The PDK used here is IHP SG13G2 with a modified .lib file: the timing, capacitance and power values were changed, while the .lef, .gds and wire RC files are unchanged. All results below are for the modified .lib, and differ from what the original PDK gives.

### src/rtl/mul_ctrl_pkg.sv
// mul_ctrl_pkg: shared defaults and tag types for the multiplier issue controller
package mul_ctrl_pkg;
  localparam int W_DEF = 32;
  localparam int N_REQ_DEF = 2;
  localparam int MUL_LAT_DEF = 2;
  typedef logic [$clog2(N_REQ_DEF)-1:0] req_id_t;
  typedef struct packed {logic vld; req_id_t id;} mul_tag_t;
endpackage

### src/rtl/mul_issue_ctrl_rr_arbiter.sv
// rr_arbiter: rotating-priority arbiter (clk, rst, req[N] in, upd advances pointer past current winner, gnt[N] one-hot out)
module rr_arbiter #(
  parameter int N = 2
) (
  input  logic         clk,
  input  logic         rst,
  input  logic [N-1:0] req,
  input  logic         upd,
  output logic [N-1:0] gnt
);
  localparam int PW = $clog2(N);
  logic [PW-1:0] ptr, nxt;
  logic found;
  always_comb begin
    gnt = '0;
    nxt = ptr;
    found = 1'b0;
    for (int i = 0; i < N; i++)
      for (int j = 0; j < N; j++)
        if (!found && j == (int'(ptr) + i) % N && req[j]) begin
          gnt[j] = 1'b1;
          nxt = PW'((j + 1) % N);
          found = 1'b1;
        end
  end
  always_ff @(posedge clk)
    if (rst) ptr <= '0;
    else if (upd) ptr <= nxt;
endmodule

### src/rtl/mul_issue_ctrl.sv
// mul_issue_ctrl: shares one pipelined multiplier among N_REQ requesters (req_valid/ready/a/b in, flush, mul_a/b out, mul_c in, resp_valid/data out, busy)
module mul_issue_ctrl import mul_ctrl_pkg::*; #(
  parameter int W = W_DEF,
  parameter int N_REQ = N_REQ_DEF,
  parameter int MUL_LAT = MUL_LAT_DEF
) (
  input  logic               clk,
  input  logic               rst,
  input  logic [N_REQ-1:0]   req_valid,
  output logic [N_REQ-1:0]   req_ready,
  input  logic [N_REQ*W-1:0] req_a,
  input  logic [N_REQ*W-1:0] req_b,
  input  logic               flush,
  output logic [W-1:0]       mul_a,
  output logic [W-1:0]       mul_b,
  input  logic [W-1:0]       mul_c,
  output logic [N_REQ-1:0]   resp_valid,
  output logic [W-1:0]       resp_data,
  output logic               busy
);
  localparam int IW = $clog2(N_REQ);
  typedef struct packed {logic vld; logic [IW-1:0] id;} tag_t;
  tag_t [MUL_LAT:0] tag;
  logic [N_REQ-1:0] gnt;
  logic acc, done;
  logic [IW-1:0] wid;
  logic [W-1:0] sel_a, sel_b;
  rr_arbiter #(.N(N_REQ)) u_arb (.clk, .rst, .req(req_valid), .upd(acc), .gnt);
  assign req_ready = (rst || flush) ? '0 : gnt;
  assign acc = |req_ready;
  // the last tag stage lines up with mul_c for its op; flush also kills that final stage
  assign done = tag[MUL_LAT].vld && !flush;
  always_comb begin
    wid = '0;
    sel_a = '0;
    sel_b = '0;
    for (int i = 0; i < N_REQ; i++)
      if (gnt[i]) begin
        wid = IW'(i);
        sel_a = req_a[i*W +: W];
        sel_b = req_b[i*W +: W];
      end
  end
  always_comb begin
    busy = 1'b0;
    for (int k = 0; k <= MUL_LAT; k++) busy = busy | tag[k].vld;
  end
  always_ff @(posedge clk)
    if (rst) begin
      mul_a <= '0;
      mul_b <= '0;
      resp_data <= '0;
      resp_valid <= '0;
      tag <= '0;
    end else begin
      if (acc) begin
        mul_a <= sel_a;
        mul_b <= sel_b;
      end
      tag <= flush ? '0 : {tag[MUL_LAT-1:0], tag_t'{acc, wid}};
      resp_valid <= done ? N_REQ'(1) << tag[MUL_LAT].id : '0;
      if (done) resp_data <= mul_c;
    end
endmodule

### config.mk
export PLATFORM = ihp-sg13g2
export DESIGN_NAME = mul_issue_ctrl
export DESIGN_NICKNAME = d
export VERILOG_FILES = /design/src/rtl/mul_ctrl_pkg.sv /design/src/rtl/mul_issue_ctrl_rr_arbiter.sv /design/src/rtl/mul_issue_ctrl.sv
export SDC_FILE = /design/constraint.sdc
export NUM_CORES = 1
export LEC_CHECK = 0
export BUFFER_PORTS_ARGS = -buffer_cell sg13g2_buf_2
export CAP_MARGIN = 0
export CORE_ASPECT_RATIO = 1.4
export CORE_MARGIN = 24
export CORE_UTILIZATION = 45
export CTS_CLUSTER_DIAMETER = 200
export DETAILED_ROUTE_END_ITERATION = 6
export GPL_TIMING_DRIVEN = 0
export LIB_FILES = /design/modified/sg13g2_stdcell_typ_1p20V_25C.lib
export PLACE_DENSITY = 0.9
export REMOVE_ABC_BUFFERS = 1
export SYNTH_ARGS = -nofsm -noshare
export SYNTH_HDL_FRONTEND = slang
export SYNTH_SLANG_ARGS = --single-unit
### constraint.sdc
create_clock -name clk -period 1.1 [get_ports clk]
set_clock_uncertainty 0.2 [all_clocks]
set_input_delay 0.165 -clock clk [delete_from_list [all_inputs] [get_ports clk]]
set_output_delay 0.165 -clock clk [all_outputs]
set_load 0.05 [all_outputs]
### ihp-sg13g2_excerpts/config.mk
# Excerpt of ihp-sg13g2/config.mk
# A value set with ?= is a default, which the design's own settings replace.
export DONT_USE_CELLS += \
sg13g2_lgcp_1 \
sg13g2_sighold \
sg13g2_slgcp_1 \
sg13g2_dfrbp_2
export CORE_MARGIN ?= 17.5
export PLACE_DENSITY ?= 0.65
export MIN_ROUTING_LAYER    ?= Metal2
export MAX_ROUTING_LAYER    ?= Metal5
### ihp-sg13g2_excerpts/tech.lef
# Excerpt of ihp-sg13g2/lef/sg13g2_tech.lef
LAYER Metal2
  TYPE ROUTING ;
  DIRECTION VERTICAL ;
  PITCH 0.48 ;
  WIDTH 0.20 ;
END Metal2
LAYER Metal3
  TYPE ROUTING ;
  DIRECTION HORIZONTAL ;
  PITCH 0.42 ;
  WIDTH 0.20 ;
END Metal3
LAYER Metal4
  TYPE ROUTING ;
  DIRECTION VERTICAL ;
  PITCH 0.48 ;
  WIDTH 0.20 ;
END Metal4
LAYER Metal5
  TYPE ROUTING ;
  DIRECTION HORIZONTAL ;
  PITCH 0.42 ;
  WIDTH 0.20 ;
END Metal5
# Excerpt of ihp-sg13g2/lef/sg13g2_stdcell.lef
SITE CoreSite
  CLASS CORE ;
  SIZE 0.48 BY 3.78 ;
END CoreSite
### ihp-sg13g2_excerpts/setRC.tcl
# Excerpt of ihp-sg13g2/setRC.tcl
# kohm/um and pF/um, for estimates until the routed wires are extracted.
set_layer_rc -layer Metal2 -resistance 2.53519E-03 -capacitance 1.69121E-04
set_layer_rc -layer Metal3 -resistance 1.54329E-03 -capacitance 1.82832E-04
set_layer_rc -layer Metal4 -resistance 6.31424E-04 -capacitance 1.66454E-04
set_layer_rc -layer Metal5 -resistance 6.84051E-04 -capacitance 8.57431E-05
set_wire_rc -signal -resistance 2.07259E-03 -capacitance 1.73072E-04
set_wire_rc -clock -resistance 2.48603E-03 -capacitance 1.44812E-04
### ihp-sg13g2_excerpts/modified/cells.lib
/* modified .lib (not the original values) */
/* An excerpt, not the whole library; the values are the modified ones that the flow read. Cells:
   for some kinds of gate, the type with the most instances after synthesis (run 1). It also covers
   part of the worst setup path after synthesis (run 1). Some of that path's arcs have their delay
   table, with only the index points near the path's slews and loads. Further tables are examples,
   with their first few index points only. Other cells, attributes and tables are omitted. */
/* /design/modified/sg13g2_stdcell_typ_1p20V_25C.lib (modified) */
library (sg13g2_stdcell_typ_1p20V_25C) {
  delay_model : table_lookup;
  capacitive_load_unit (1,pf);
  leakage_power_unit : "1pW";
  time_unit : "1ns";
  voltage_unit : "1V";
  nom_voltage : 1.2;
  power_lut_template (POWER_7x7ds1) {
    variable_1 : input_transition_time;
    variable_2 : total_output_net_capacitance;
  }
  lu_table_template (TIMING_DELAY_7x7ds1) {
    variable_1 : input_net_transition;
    variable_2 : total_output_net_capacitance;
  }
  power_lut_template (passive_POWER_7x1ds1) {
    variable_1 : input_transition_time;
  }
  cell (sg13g2_a221oi_1) {
    area : 14.5152;
    cell_leakage_power : 124.706;
    pin (Y) {
      direction : "output";
      function : "!((A1*A2)+(B1*B2)+C1)";
      timing () {
        related_pin : "A1";
        timing_sense : negative_unate;
        timing_type : combinational;
        cell_rise (TIMING_DELAY_7x7ds1) {
          index_1 ("0.0186, 0.0966");
          index_2 ("0.001, 0.0234");
          values ( \
            "0.100383, 0.288909", \
            "0.127029, 0.317532" \
          );
        }
      }
      internal_power () {
        related_pin : "C1";
        rise_power (POWER_7x7ds1) {
          index_1 ("0.0186, 0.0966, 0.174");
          index_2 ("0.001, 0.0234");
          values ( \
            "0.00478053, 0.00518135", \
            "0.00459673, 0.00487479", \
            "0.00476939, 0.00488114" \
          );
        }
      }
    }
    pin (A1) {
      direction : "input";
      capacitance : 0.00255123;
    }
    pin (A2) {
      direction : "input";
      capacitance : 0.00258212;
    }
    pin (B1) {
      direction : "input";
      capacitance : 0.0025151;
    }
    pin (B2) {
      direction : "input";
      capacitance : 0.00259771;
    }
    pin (C1) {
      direction : "input";
      capacitance : 0.00245607;
    }
  }
  cell (sg13g2_and2_1) {
    area : 9.072;
    cell_leakage_power : 154.123;
    pin (X) {
      direction : "output";
      function : "(A*B)";
      internal_power () {
        related_pin : "B";
        rise_power (POWER_7x7ds1) {
          index_1 ("0.0186, 0.0966");
          index_2 ("0.001, 0.0234, 0.039");
          values ( \
            "0.0124757, 0.0131182, 0.013122", \
            "0.0120821, 0.0126573, 0.0128111" \
          );
        }
      }
    }
    pin (A) {
      direction : "input";
      capacitance : 0.0022883;
    }
    pin (B) {
      direction : "input";
      capacitance : 0.00228251;
    }
  }
  cell (sg13g2_and3_1) {
    area : 12.7008;
    pin (X) {
      direction : "output";
      function : "(A*B*C)";
      timing () {
        related_pin : "C";
        timing_sense : positive_unate;
        timing_type : combinational;
        cell_rise (TIMING_DELAY_7x7ds1) {
          index_1 ("0.0186, 0.0966, 0.174");
          index_2 ("0.039, 0.0648");
          values ( \
            "0.226879, 0.300006", \
            "0.257059, 0.330269", \
            "0.279998, 0.353273" \
          );
        }
      }
    }
    pin (A) {
      direction : "input";
      capacitance : 0.00228215;
    }
    pin (B) {
      direction : "input";
      capacitance : 0.00226297;
    }
    pin (C) {
      direction : "input";
      capacitance : 0.00227023;
    }
  }
  cell (sg13g2_buf_1) {
    area : 7.2576;
    cell_leakage_power : 119.142;
    pin (X) {
      direction : "output";
      function : "A";
    }
    pin (A) {
      direction : "input";
      capacitance : 0.00199178;
    }
  }
  cell (sg13g2_buf_4) {
    area : 14.5152;
    pin (X) {
      direction : "output";
      function : "A";
      timing () {
        related_pin : "A";
        timing_sense : positive_unate;
        timing_type : combinational;
        cell_rise (TIMING_DELAY_7x7ds1) {
          index_1 ("0.0186, 0.0966");
          index_2 ("0.001, 0.0936");
          values ( \
            "0.0772403, 0.159654", \
            "0.122693, 0.206396" \
          );
        }
      }
    }
    pin (A) {
      direction : "input";
      capacitance : 0.00325789;
    }
  }
  cell (sg13g2_buf_8) {
    area : 23.5872;
    pin (X) {
      direction : "output";
      function : "A";
      timing () {
        related_pin : "A";
        timing_sense : positive_unate;
        timing_type : combinational;
        cell_rise (TIMING_DELAY_7x7ds1) {
          index_1 ("0.0186, 0.0966, 0.174");
          index_2 ("0.001, 0.1872");
          values ( \
            "0.0608987, 0.140295", \
            "0.10211, 0.182788", \
            "0.128921, 0.211739" \
          );
        }
      }
    }
    pin (A) {
      direction : "input";
      capacitance : 0.00753789;
    }
  }
  cell (sg13g2_dfrbpq_1) {
    area : 48.9888;
    cell_leakage_power : 546.252;
    pin (Q) {
      direction : "output";
      function : "IQ";
      timing () {
        related_pin : "CLK";
        timing_sense : non_unate;
        timing_type : rising_edge;
        cell_rise (TIMING_DELAY_7x7ds1) {
          index_1 ("0.0186, 0.0966");
          index_2 ("0.001, 0.0234");
          values ( \
            "0.209458, 0.296885", \
            "0.259803, 0.348001" \
          );
        }
      }
    }
    pin (CLK) {
      direction : "input";
      capacitance : 0.00227114;
      internal_power () {
        rise_power (passive_POWER_7x1ds1) {
          index_1 ("0.0186, 0.0966, 0.174");
          values ( \
            "0.0135876, 0.0131124, 0.0131449" \
          );
        }
      }
    }
    pin (D) {
      direction : "input";
      capacitance : 0.00116409;
    }
    pin (RESET_B) {
      direction : "input";
      capacitance : 0.00417106;
    }
    ff (IQ,IQN) {
      clear : "RESET_B'";
      clocked_on : "CLK";
      next_state : "D";
    }
  }
  cell (sg13g2_inv_1) {
    area : 5.4432;
    cell_leakage_power : 42.8422;
    pin (Y) {
      direction : "output";
      function : "!(A)";
      timing () {
        related_pin : "A";
        timing_sense : negative_unate;
        timing_type : combinational;
        cell_rise (TIMING_DELAY_7x7ds1) {
          index_1 ("0.0186, 0.0966, 0.174");
          index_2 ("0.001, 0.0234, 0.039");
          values ( \
            "0.0228268, 0.0942356, 0.142232", \
            "0.0442151, 0.141391, 0.1913", \
            "0.0548998, 0.178743, 0.234473" \
          );
        }
      }
    }
    pin (A) {
      direction : "input";
      capacitance : 0.00318287;
    }
  }
  cell (sg13g2_nand2b_2) {
    area : 14.5152;
    pin (Y) {
      direction : "output";
      function : "!(!A_N*B)";
      timing () {
        related_pin : "A_N";
        timing_sense : positive_unate;
        timing_type : combinational;
        cell_rise (TIMING_DELAY_7x7ds1) {
          index_1 ("0.0186, 0.0966, 0.174");
          index_2 ("0.001, 0.0468");
          values ( \
            "0.0869125, 0.174374", \
            "0.137362, 0.225628", \
            "0.171446, 0.261161" \
          );
        }
      }
    }
    pin (A_N) {
      direction : "input";
      capacitance : 0.00173775;
    }
    pin (B) {
      direction : "input";
      capacitance : 0.00443637;
    }
  }
  cell (sg13g2_nand3_1) {
    area : 9.072;
    cell_leakage_power : 82.8256;
    pin (Y) {
      direction : "output";
      function : "!(A*B*C)";
    }
    pin (A) {
      direction : "input";
      capacitance : 0.00227502;
    }
    pin (B) {
      direction : "input";
      capacitance : 0.0023775;
    }
    pin (C) {
      direction : "input";
      capacitance : 0.00235354;
    }
  }
  cell (sg13g2_nor3_1) {
    area : 9.072;
    cell_leakage_power : 75.1164;
    pin (Y) {
      direction : "output";
      function : "!(A+B+C)";
      timing () {
        related_pin : "A";
        timing_sense : negative_unate;
        timing_type : combinational;
        cell_rise (TIMING_DELAY_7x7ds1) {
          index_1 ("0.0186, 0.0966, 0.174");
          index_2 ("0.001, 0.0234, 0.039");
          values ( \
            "0.0898169, 0.322454, 0.482206", \
            "0.119738, 0.354491, 0.514744", \
            "0.137909, 0.379879, 0.540382" \
          );
        }
      }
    }
    pin (A) {
      direction : "input";
      capacitance : 0.00328197;
    }
    pin (B) {
      direction : "input";
      capacitance : 0.00329426;
    }
    pin (C) {
      direction : "input";
      capacitance : 0.00315965;
    }
  }
  cell (sg13g2_or2_1) {
    area : 9.072;
    cell_leakage_power : 128.682;
    pin (X) {
      direction : "output";
      function : "(A+B)";
      timing () {
        related_pin : "A";
        timing_sense : positive_unate;
        timing_type : combinational;
        cell_rise (TIMING_DELAY_7x7ds1) {
          index_1 ("0.0186, 0.0966, 0.174");
          index_2 ("0.001, 0.0234, 0.039");
          values ( \
            "0.0834227, 0.181065, 0.245346", \
            "0.138425, 0.236841, 0.301201", \
            "0.173896, 0.273599, 0.337897" \
          );
        }
      }
    }
    pin (A) {
      direction : "input";
      capacitance : 0.00219719;
    }
    pin (B) {
      direction : "input";
      capacitance : 0.00204444;
    }
  }
  cell (sg13g2_tiehi) {
    area : 7.2576;
    cell_leakage_power : 42.9689;
    pin (L_HI) {
      direction : "output";
      function : "1";
    }
  }
}
(results with the modified .lib)
---- The excerpt's cells in the synthesized netlist (run 1) ----
instances and area
  cell                           count  area (um^2)
  a221oi_1                       128    1857.9
  dfrbpq_1                       105    5143.8
  and2_1                         68     616.9
  inv_1                          66     359.3
  nand3_1                        64     580.6
  buf_1                          29     210.5
  buf_4                          13     188.7
  buf_8                          7      165.1
  and3_1                         3      38.1
  nor3_1                         3      27.2
  or2_1                          2      18.1
  nand2b_2                       1      14.5
  tiehi                          1      7.3
  types not in the excerpt (12)  135    1368.1
  all cells                      625    10596.1

---- Cell delays on the worst setup path before layout (run 1) ----
Ideal clock, no wire load.
start of the path
  path type ............................... reg2out
  launch clock arrival .................... 0.0000 ns
arcs
  cell      arc       edge in and out  input slew (ns)  output load (pF)  arc delay (ns)  output arrival (ns)
  dfrbpq_1  CLK -> Q  rise -> rise     0.0000           0.0088            0.2278          0.2278
  nand2b_2  A_N -> Y  rise -> rise     0.0630           0.0077            0.1285          0.3562
  buf_8     A -> X    rise -> rise     0.0448           0.0117            0.0793          0.4356
  buf_8     A -> X    rise -> rise     0.0226           0.0286            0.0748          0.5104
  buf_4     A -> X    rise -> rise     0.0304           0.0247            0.1052          0.6156
  and3_1    C -> X    rise -> rise     0.0458           0.0500            0.2686          0.8842
end of the path
  arrival ................................. 0.8842 ns
  required time ........................... 0.7350 ns
  slack ................................... -0.1492 ns

(results with the modified .lib)
==> summary.md, run 1 <==
| Metric | Value |
|---|---|
| Top Ports | `266` |
| Wirelength per Cell | `45.3 um` |
| H-tree Lvls | `4` |
| Worst setup margin | `-0.585 ns` |
| Status | `finished with violations` |
| Top FF cell, synth | `dfrbpq_1` |
| FP Rows | `47` |
| Slew Limit Fails | `0` |
| DRC violations left | `0` |
| Sequential share of the synthesized area | `48.5%` |
| Tcrit/Tclk final | `153%` |
| Final Hold Viols | `0` |
| WHS | `approximately 0.0043 ns` |
| CTS buffer count | `17` |
| Crit-path slowest cell | `dfrbpq_2` |
| Max_slew headroom | `roughly nine tenths` |
| Hold depth | `4` |
| Syn Inst Count | `625` |
| Total GRT Usage | `16.2%` |
| CTS tree | `done` |
| Number of synthesized register bits | `105` |
| Crit path cell chain | `nand2b_2 -> buf_8 -> buf_16 -> buf_1 -> buf_16 -> a221oi_1 -> a221oi_1` |
| # Taps | `0` |
| Violated checks | `fanout limit, setup timing` |
| Combinational share of power | `21.6%` |
| Starting density of the core | `46.0%` |
| Final net count | `roughly 1,400` |
| Clock sinks | `105` |
| NetSw | `2.48 mW` |
| Placer Congestion | `slightly above 0.6` |
| Sw Ratio | `between 10% and 20%` |
| Clk pwr share | `approximately a third` |
| Actual slew at the worst max-slew pin | `approximately 0.30 ns` |
| Total Wirelength | `57,000 um` |
| PD cells | `681 mW/mm^2` |
| Inst Count DP | `1,029` |
| Commonest non-fill, non-tap cell in the layout | `buf_2` |
| Setup WS pre-CTS | `-1.40 ns` |
| Iter 0 DRT Violations | `1,007` |
| Fraction of layout cells with a size suffix above 1 | `45.2%` |
| Clock transition at path regs | `around 0.04 ns` |
| Die W | `178 um` |
| Crit path time final | `1.69 ns` |
| Global-route wire length before repair | `70,400 um` |
| CTS Root Cell | `buf_8` |
| Setup CP Type | `reg -> reg` |
| R2R depth | `7` |
| Vias in the first global route | `8,207` |
| Sequential share of power | `46.7%` |
| Area grow syn2layout | `102%` |
| Max incr delay on CP | `0.25 ns` |
| Worst R2R Setup Slack | `-0.59 ns` |
| Most frequent cells in the layout | `buf_2, dlygate4sd3_1, a221oi_1` |
| Synth warn | `1` |
| Worst path required time | `1.00 ns` |
| Max VDD drop | `11.6 mV` |
| Crit path to | `mul_a[17]` |
| Clk Latency, worst-skew pair | `0.31 ns` |
| LEAKAGE | `453 nW` |
| Pre-Repair DR Iteration Count | `5` |
| Final setup viols | `between 100 and 150` |
| Crit-path max FO | `7` |
| Number of vias per cell | `6.94` |
| Syn_area_per_cell | `17.0 sq um` |
| CP Launch Type | `flop` |
| Initial antenna violation count | `0` |
| Via count | `around 9,000` |
| FMAX | `593 MHz` |
| Reg-to-Reg Start | `u_arb.ptr` |
| Max-fanout violation count | `1` |
| Final std cells w/o fill | `1,260` |
| Critical Path Start | `u_arb.ptr` |
| Count of different cell masters after synthesis | `25` |
| Grt total ovfl | `0` |
| Cell Int Power | `12.1 mW` |
| Post-route setup TNS | `-32.82 ns` |
| Clk buf depth | `2` |
| IO Port Bufs | `265` |
| Dpl hpwl | `roughly 28,000 um` |
| Synthesized cell area | `0.0106 sq mm` |
| DIE HEIGHT | `230 um` |
| Max cap viols | `0` |
| Core area | `0.0230 sq mm` |
| RSZ-0062 raised after global routing | `yes` |
| DIE AREA | `0.0408 sq mm` |
| Reg-to-reg endpoint | `mul_a[17]` |
| Critical Path Sink Type | `flop` |
| Critical Path AT | `1.59 ns` |
| DRT antenna net count | `0` |
| Largest net degree at the start of global routing | `17` |
| Hold Path Class | `in -> reg` |
| # diodes | `0` |
| # fillers | `403` |
-- repair_timing --
item                                   in CTS  in global routing
hold buffers                              154                  0
endpoints found under the hold margin      97                  0
pin swaps                                 116                 82
resized for setup                         414                227
setup buffers                              47                 18
setup endpoints to repair                 186                200
-- kinds of logic (layout without fill, tap and decap cells) --
group           after synthesis  count (layout)  share of synthesized area (%)
compound gates              161             161                           20.4
buf+inv                     145             676                           13.7
flops                       105             105                           48.5
other cells                   1             105                         0.0685
simple gates                213             213                           17.3
-- flip-flops by register name, indices dropped and copies added (netlist names) --
name        cells
mul_a          32
resp_data      32
resp_valid      2
mul_b          32
u_arb.ptr       1
tag             6
-- worst max-delay path, delay by kind of cell, from the launching register on --
kind / cells / cell delay (ns)
and+or+nand+nor: 1 / 0.18
DFF: 1 / 0.25
buffers and inverters: 4 / 0.43
AOI/OAI and AO/OA: 2 / 0.41
-- layer usage --
layer / GRT usage (%) / up-vias / routed length [um]
Metal1: - / 3501 / -
Metal2: 40.9 / 4257 / 25600
Metal3: 21.6 / 949 / 22200
Metal4: 4.92 / 36 / 8990
Metal5: 0 / - / 216
-- worst min-delay path by stage --
stage          slack (ns)      start      endpoint
6_report            0.004  req_b[50]     mul_b[18]
5_1_grt             -0.02  req_b[50]     mul_b[18]
4_1_cts             0.002  req_a[42]     mul_a[10]
3_5_place_dp         0.13     tag[0]        tag[2]
3_3_place_gp         0.11     tag[2]        tag[4]
2_1_floorplan        0.03        rst  resp_data[0]
-- power by group through the flow --
stage | Sequential [mW] | Clock [mW] | Combinational, mW
2_1_floorplan | 7.05 | 0 | 0.402
3_3_place_gp | 6.74 | 0 | 1.38
3_5_place_dp | 6.75 | 0 | 1.48
4_1_cts | 6.70 | 4.53 | 2.69
5_1_grt | 6.82 | 4.74 | 3.24
6_report | 6.81 | 4.62 | 3.16
-- Yosys cell counts (2+ instances only) --
cell      instances  area (sq um)
buf_4            13           189
inv_1            66           359
nor3_1            3          27.2
nand2_1          64           464
buf_8             7           165
buf_16            7           318
buf_1            29           210
a21oi_1          33           299
and3_1            3          38.1
buf_2            21           191
nand3_1          64           581
dfrbpq_1        105          5140
and2_1           68           617
or2_1             2          18.1
nor2_1            3          21.8
a221oi_1        128          1860
-- metrics by stage --
stage	total power [mW]	util (%)	cell area, sq um
3_5_place_dp	8.23	58.6	13500
4_1_cts	13.9	87.1	20100
6_report	14.6	93.0	21400
3_3_place_gp	8.12	55.1	12700
5_1_grt	14.8	93.0	21400
2_1_floorplan	7.45	-	10300
-- area by class of cell --
class                   count  area, sq um  area share [%]
tie cells                 105          762            3.56
repair buffers            584         9780            45.7
multi-input cells         374         4390            20.5
inverters                  68          377            1.76
flip-flops and latches    105         5290            24.7
clock buffers              24          813            3.80
No activity file was read; power rests on OpenSTA's default activity.
==> run 2: changes to the inputs <==
Settings changed: CELL_PAD_IN_SITES_DETAIL_PLACEMENT from default to 1, CELL_PAD_IN_SITES_GLOBAL_PLACEMENT from default to 1, CORE_UTILIZATION 45 to 35, CTS_BUF_LIST from default to sg13g2_buf_4 sg13g2_buf_8, PLACE_DENSITY 0.9 to 0.91.
(results with the modified .lib)
==> run 2 against run 1 <==
  * The flow still finishes with violations (fanout limit, setup timing)
  * Design area decreased by 12%
  * First-iteration DRC count decreased by 31%
  * Sequential cell count unchanged
  * Via count decreased by 12%
  * Power decreased by 18%
  * Final cell count decreased by 4.8%
  * Sequential power decreased by 2%
  * Largest power group unchanged
==> summary.md, run 2 (same netlist as run 1, synthesis figures left out) <==
| Metric | Value |
|---|---|
| Critical Path Sink Type | `flop` |
| # diodes | `0` |
| PD cells | `641 mW/mm^2` |
| Multi-input gate area | `0.00437 sq mm` |
| Violated checks | `fanout limit, setup timing` |
| RSZ-0062 raised after global routing | `yes` |
| LEAKAGE | `635 nW` |
| CTS buffer count | `17` |
| Dpl hpwl | `between 30,000 and 40,000 um` |
| Clock transition at path regs | `0.04 ns` |
| # fillers | `approximately 1,800` |
| IO Port Bufs | `265` |
| Max-fanout violation count | `1` |
| CTS Root Cell | `buf_8` |
| DIE AREA | `0.0495 sq mm` |
| Die W | `195 um` |
| Worst setup margin | `-0.416 ns` |
| Commonest non-fill, non-tap cell in the layout | `buf_2` |
| Min-delay src | `rst` |
| Final Hold Viols | `0` |
| Iter 0 DRT Violations | `roughly 690` |
| Final setup viols | `between 100 and 150` |
| Total Wirelength | `50,600 um` |
| Initial antenna violation count | `0` |
| Final total power | `12.0 mW` |
| Cell Int Power | `roughly 9.9 mW` |
| Grt total ovfl | `0` |
| Reg-to-reg endpoint | `mul_b[16]` |
| Max_slew headroom | `89.6%` |
| CTS tree | `done` |
| Crit-path max FO | `6` |
| Crit path time final | `1.52 ns` |
| Combinational share of power | `21.8%` |
| Vias in the first global route | `7,651` |
| Tcrit/Tclk final | `138%` |
| Hold depth | `3` |
| Worst R2R Setup Slack | `-0.42 ns` |
| Reg-to-Reg Start | `u_arb.ptr` |
| Total GRT Usage | `12.6%` |
| Critical Path AT | `between 1 and 1.5 ns` |
| Clk pwr share | `approximately 22%` |
| Routed length on Metal3 | `a little under 20,000 um` |
| Via count | `7,706` |
| Pre-Repair DR Iteration Count | `5` |
| DRC violations left | `0` |
| Hold Path Class | `in -> reg` |
| Clock sinks | `105` |
| Actual slew at the worst max-slew pin | `approximately 0.26 ns` |
| Core area | `0.0294 sq mm` |
| Highest routed layer | `Metal5` |
| Final net count | `1,360` |
| Register area | `0.00515 sq mm` |
| R2R depth | `7` |
| WHS | `0.0419 ns` |
| Sequential share of power | `55.8%` |
| Most frequent cells in the layout | `buf_2, a221oi_1, tiehi` |
| Worst path required time | `0.96 ns` |
| Sw Ratio | `17.8%` |
| Metal4 wire len | `3570 um` |
| Placer Congestion | `0.585` |
| Clk Latency, worst-skew pair | `0.25 ns` |
| CP Launch Type | `flop` |
| Max cap viols | `0` |
| H-tree Lvls | `4` |
| Max VDD drop | `between 9 and 10 mV` |
| Status | `finished with violations` |
| NetSw | `~2.1 mW` |
| Area grow syn2layout | `76.9%` |
| Metal2 wire length | `roughly 27,000 um` |
| FP Rows | `53` |
| Starting density of the core | `36.0%` |
| Number of vias per cell | `6.42` |
| Wirelength per Cell | `42.2 um` |
| Clk buf depth | `2` |
| Fraction of layout cells with a size suffix above 1 | `between 40% and 50%` |
| # Taps | `0` |
| Top Ports | `266` |
| Worst Hold End | `mul_b[30]` |
| Global-route wire length before repair | `68,100 um` |
| Largest net degree at the start of global routing | `17` |
| DRT antenna net count | `0` |
| DIE HEIGHT | `254 um` |
| Slew Limit Fails | `0` |
| Util after Layout | `63.7%` |
| Largest registers | `mul_a: 32 flops, mul_b: 32 flops, resp_data: 32 flops` |
| Setup CP Type | `reg -> reg` |
| FMAX | `roughly 660 MHz` |
## run 2: metrics by stage
step | instance area, sq um | TNS (ns) | setup slack [ns] | cells
after floorplan | 10300 | -44.02 | -0.559 | 652
after global placement | 12700 | -194.71 | -2.46 | 917
after detailed placement | 13500 | -88.25 | -1.33 | 1033
after CTS | 17700 | -19.26 | -0.323 | 1193
after global routing | 18700 | -31.42 | -0.461 | 1200
final | 18700 | -25.36 | -0.416 | 1200
## run 2: power groups by stage
stage                     logic (mW)  clock network, mW  registers (mW)
final                           2.62               2.70            6.70
after CTS                       2.30               2.68            6.68
after global placement          1.41                  0            6.74
after detailed placement        1.52                  0            6.75
after global routing            2.73               2.83            6.71
after floorplan                0.402                  0            7.05
## run 2: critical path, cell delays in order (launching register included)
cell and delay (ns):
dfrbpq_2 0.27, nand2b_2 0.19, buf_8 0.12, buf_16 0.08, buf_1 0.10, buf_16 0.10
a221oi_1 0.13, a221oi_1 0.12
## run 2: timing repair
| item | CTS | global route |
|---|---|---|
| hold buffers | 98 | 0 |
| hold endpoints to repair | 97 | 0 |
| setup buffers | 41 | 15 |
| gates resized for setup | 276 | 144 |
| pin swaps | 68 | 56 |
| endpoints found under the setup margin | 108 | 143 |
## run 2: cell type report
| class | count | share of cell area (%) |
|---|---|---|
| repair buffers | 524 | 40.8 |
| clock inverters | 7 | 0.203 |
| multi-input cells | 374 | 23.3 |
| inverters | 68 | 2.01 |
| flip-flops and latches | 105 | 27.5 |
| tie cells | 105 | 4.07 |
| clock buffers | 17 | 2.14 |
## run 2: worst max path at each step
stage,from,slack (ns),endpoint,cells after the start
finish,u_arb.ptr,-0.42,mul_b[16],7
global route,u_arb.ptr,-0.46,mul_b[16],7
CTS,u_arb.ptr,-0.32,req_ready[1],5
detailed placement,req_valid[0],-1.33,mul_b[10],10
global placement,rst,-2.46,mul_b[27],4
floorplan,req_valid[1],-0.56,mul_a[0],3
## run 2: routing by layer
layer / up-vias / track usage, %
Metal1: 3396 / -
Metal2: 3903 / 34.3
Metal3: 403 / 17.0
Metal4: 4 / 0.974
Metal5: - / 0
==> run 3: changes to the inputs <==
Settings changed: BUFFER_PORTS_ARGS -buffer_cell sg13g2_buf_2 to default, CORE_UTILIZATION 35 to 44, DONT_BUFFER_PORTS from default to 1.
(results with the modified .lib)
==> run 3 against run 2 <==
  * The flow finishes with violations (hold timing, fanout limit, setup timing)
  * Power is 6.9% lower
  * Sequential cell count stayed put
  * Routed wire length is 10% lower
  * Non-clock buffer count is 322 lower
  * Sequential power is 6.4% higher
  * Global-route usage hardly changed
  * Register-to-register slack worse by 0.095 ns
  * Largest cell class is now sequential cells
  * Highest routed layer unchanged
==> summary.md, run 3 (same netlist as run 1, synthesis figures left out) <==
| Metric | Value |
|---|---|
| Status | `finished with violations` |
| Violated checks | `hold timing, fanout limit, setup timing` |
| Reg-to-reg endpoint | `mul_a[25]` |
| Reg-to-Reg Start | `u_arb.ptr` |
| Slew Limit Fails | `0` |
| # diodes | `0` |
| Core area | `around 0.023 sq mm` |
| Die W | `179 um` |
| Total GRT Usage | `12.5%` |
| Starting density of the core | `45.5%` |
| DIE AREA | `between 0.04 and 0.05 sq mm` |
| Crit path time final | `around 1.6 ns` |
| Initial antenna violation count | `0` |
| Crit-path max FO | `5` |
| Post-DP Area | `0.0108 sq mm` |
| Total Wirelength | `45,400 um` |
| FMAX | `~620 MHz` |
| DIE HEIGHT | `approximately 230 um` |
| Worst path required time | `0.95 ns` |
| Critical Path Start | `u_arb.ptr` |
| Number of vias per cell | `a little under 8` |
| Max-fanout violation count | `1` |
| Vias in the first global route | `6,112` |
| Clk buf depth | `2` |
| Commonest non-fill, non-tap cell in the layout | `a221oi_1` |
| Top Ports | `266` |
| Clock transition at path regs | `0.04 ns` |
| Max_slew headroom | `83.9%` |
| LEAKAGE | `481 nW` |
| Clock sinks | `105` |
| Crit path to | `mul_a[25]` |
| Area grow syn2layout | `40.9%` |
| Worst setup margin | `-0.511 ns` |
| Wirelength per Cell | `51.7 um` |
| Critical Path Sink Type | `flop` |
| Pre-Repair DR Iteration Count | `5` |
| Max cap viols | `0` |
| Global-route wire length before repair | `56,200 um` |
| Hold Path Class | `in -> reg` |
| Largest net degree at the start of global routing | `roughly 100` |
| # fillers | `1,370` |
| DRC violations left | `0` |
| Routed length on Metal3 | `between 15,000 and 20,000 um` |
| Metal2 wire length | `22,100 um` |
| Actual slew at the worst max-slew pin | `0.403 ns` |
| Fin area | `0.0149 sq mm` |
| Iter 0 DRT Violations | `756` |
| Via count | `6,762` |
| Metal4 wire len | `4260 um` |
| Inst Count DP | `730` |
| CTS tree | `done` |
| Most frequent cells in the layout | `a221oi_1, tiehi, dlygate4sd3_1` |
| Setup WS pre-CTS | `-0.790 ns` |
| Worst R2R Setup Slack | `-0.51 ns` |
| Post-route setup TNS | `-27.29 ns` |
| Grt total ovfl | `0` |
| DRT antenna net count | `0` |
| Final Hold Viols | `102` |
| RSZ-0062 raised after global routing | `yes` |
| Final setup viols | `108` |
| Placer Congestion | `0.591` |
| FP Rows | `47` |
| Dpl hpwl | `25,900 um` |
| Fraction of layout cells with a size suffix above 1 | `a little under a third` |
| R2R depth | `7` |
| CTS buffer count | `17` |
| CP Launch Type | `flop` |
| WHS | `-0.213 ns` |
| CTS Root Cell | `buf_8` |
| # Taps | `0` |
| Setup CP Type | `reg -> reg` |
| Final std cells w/o fill | `878` |
| Final net count | `1,038` |
| Largest registers | `mul_a: 32 flops, mul_b: 32 flops, resp_data: 32 flops` |
| Clk Latency, worst-skew pair | `0.24 ns` |
| Util after Layout | `between 60% and 70%` |
| Tcrit/Tclk final | `146%` |
| IO Port Bufs | `0` |
| PD cells | `749 mW/mm^2` |
| Critical Path AT | `approximately 1.5 ns` |
| Max VDD drop | `12.0 mV` |
| H-tree Lvls | `4` |
[run 3: changes by cell type in the layout (fill, tap and decap cells not counted), sizes merged]
cell  delta
buf    -322
[run 3: worst max-delay path: stages (launching register included)]
cell and delay [ns]:
dfrbpq_2 0.25, nand2b_2 0.19, buf_8 0.12, buf_16 0.08
buf_16 0.08, buf_16 0.08, a221oi_1 0.25, a221oi_1 0.16
[run 3: how the worst min path moves through the flow]
stage | start | endpoint | slack, ns | cells past startpoint
4_1_cts | rst | resp_data[16] | -0.21 | 1
3_3_place_gp | rst | resp_data[14] | 0.07 | 1
5_1_grt | rst | resp_data[8] | -0.21 | 1
3_5_place_dp | rst | resp_data[8] | 0.07 | 1
6_report | rst | resp_data[8] | -0.21 | 1
2_1_floorplan | rst | resp_data[0] | 0.03 | 1
[run 3: what timing repair did]
action,CTS,global route
setup buffers,25,11
pin swaps,95,98
hold buffers,62,38
gates cloned,0,0
gates resized for setup,201,139
hold endpoints to repair,105,102
setup endpoints to repair,107,191
[run 3: stage by stage]
step / total power [mW] / hold slack [ns]
detailed placement: 7.71 / 0.0679
CTS: 10.7 / -0.206
finish: 11.2 / -0.213
floorplan: 7.45 / 0.0276
global route: 11.4 / -0.211
global placement: 7.60 / 0.0665
[run 3: final cells by class]
cell class / instances / area, sq um / area share (%)
clock inverter: 7 / 38.1 / 0.255
sequential: 105 / 5300 / 35.5
timing repair buffer: 202 / 3630 / 24.3
tie: 105 / 762 / 5.10
clock buffer: 17 / 401 / 2.68
inverter: 68 / 377 / 2.53
multi-input combinational: 374 / 4430 / 29.6
[run 3: where the power goes]
group / internal, mW / switching, mW
Combinational: 0.859 / 0.510
Sequential: 6.69 / 0.436
Clock: 1.70 / 0.983
[run 3: metal layers]
metal | share of wire (%) | global-route usage, % | up-vias
Metal2 | 49 | 32.4 | 3480
Metal3 | 42 | 18.0 | 539
Metal4 | 9.4 | 1.10 | 6
Metal5 | 0.073 | 0 | -
Metal1 | - | - | 2737
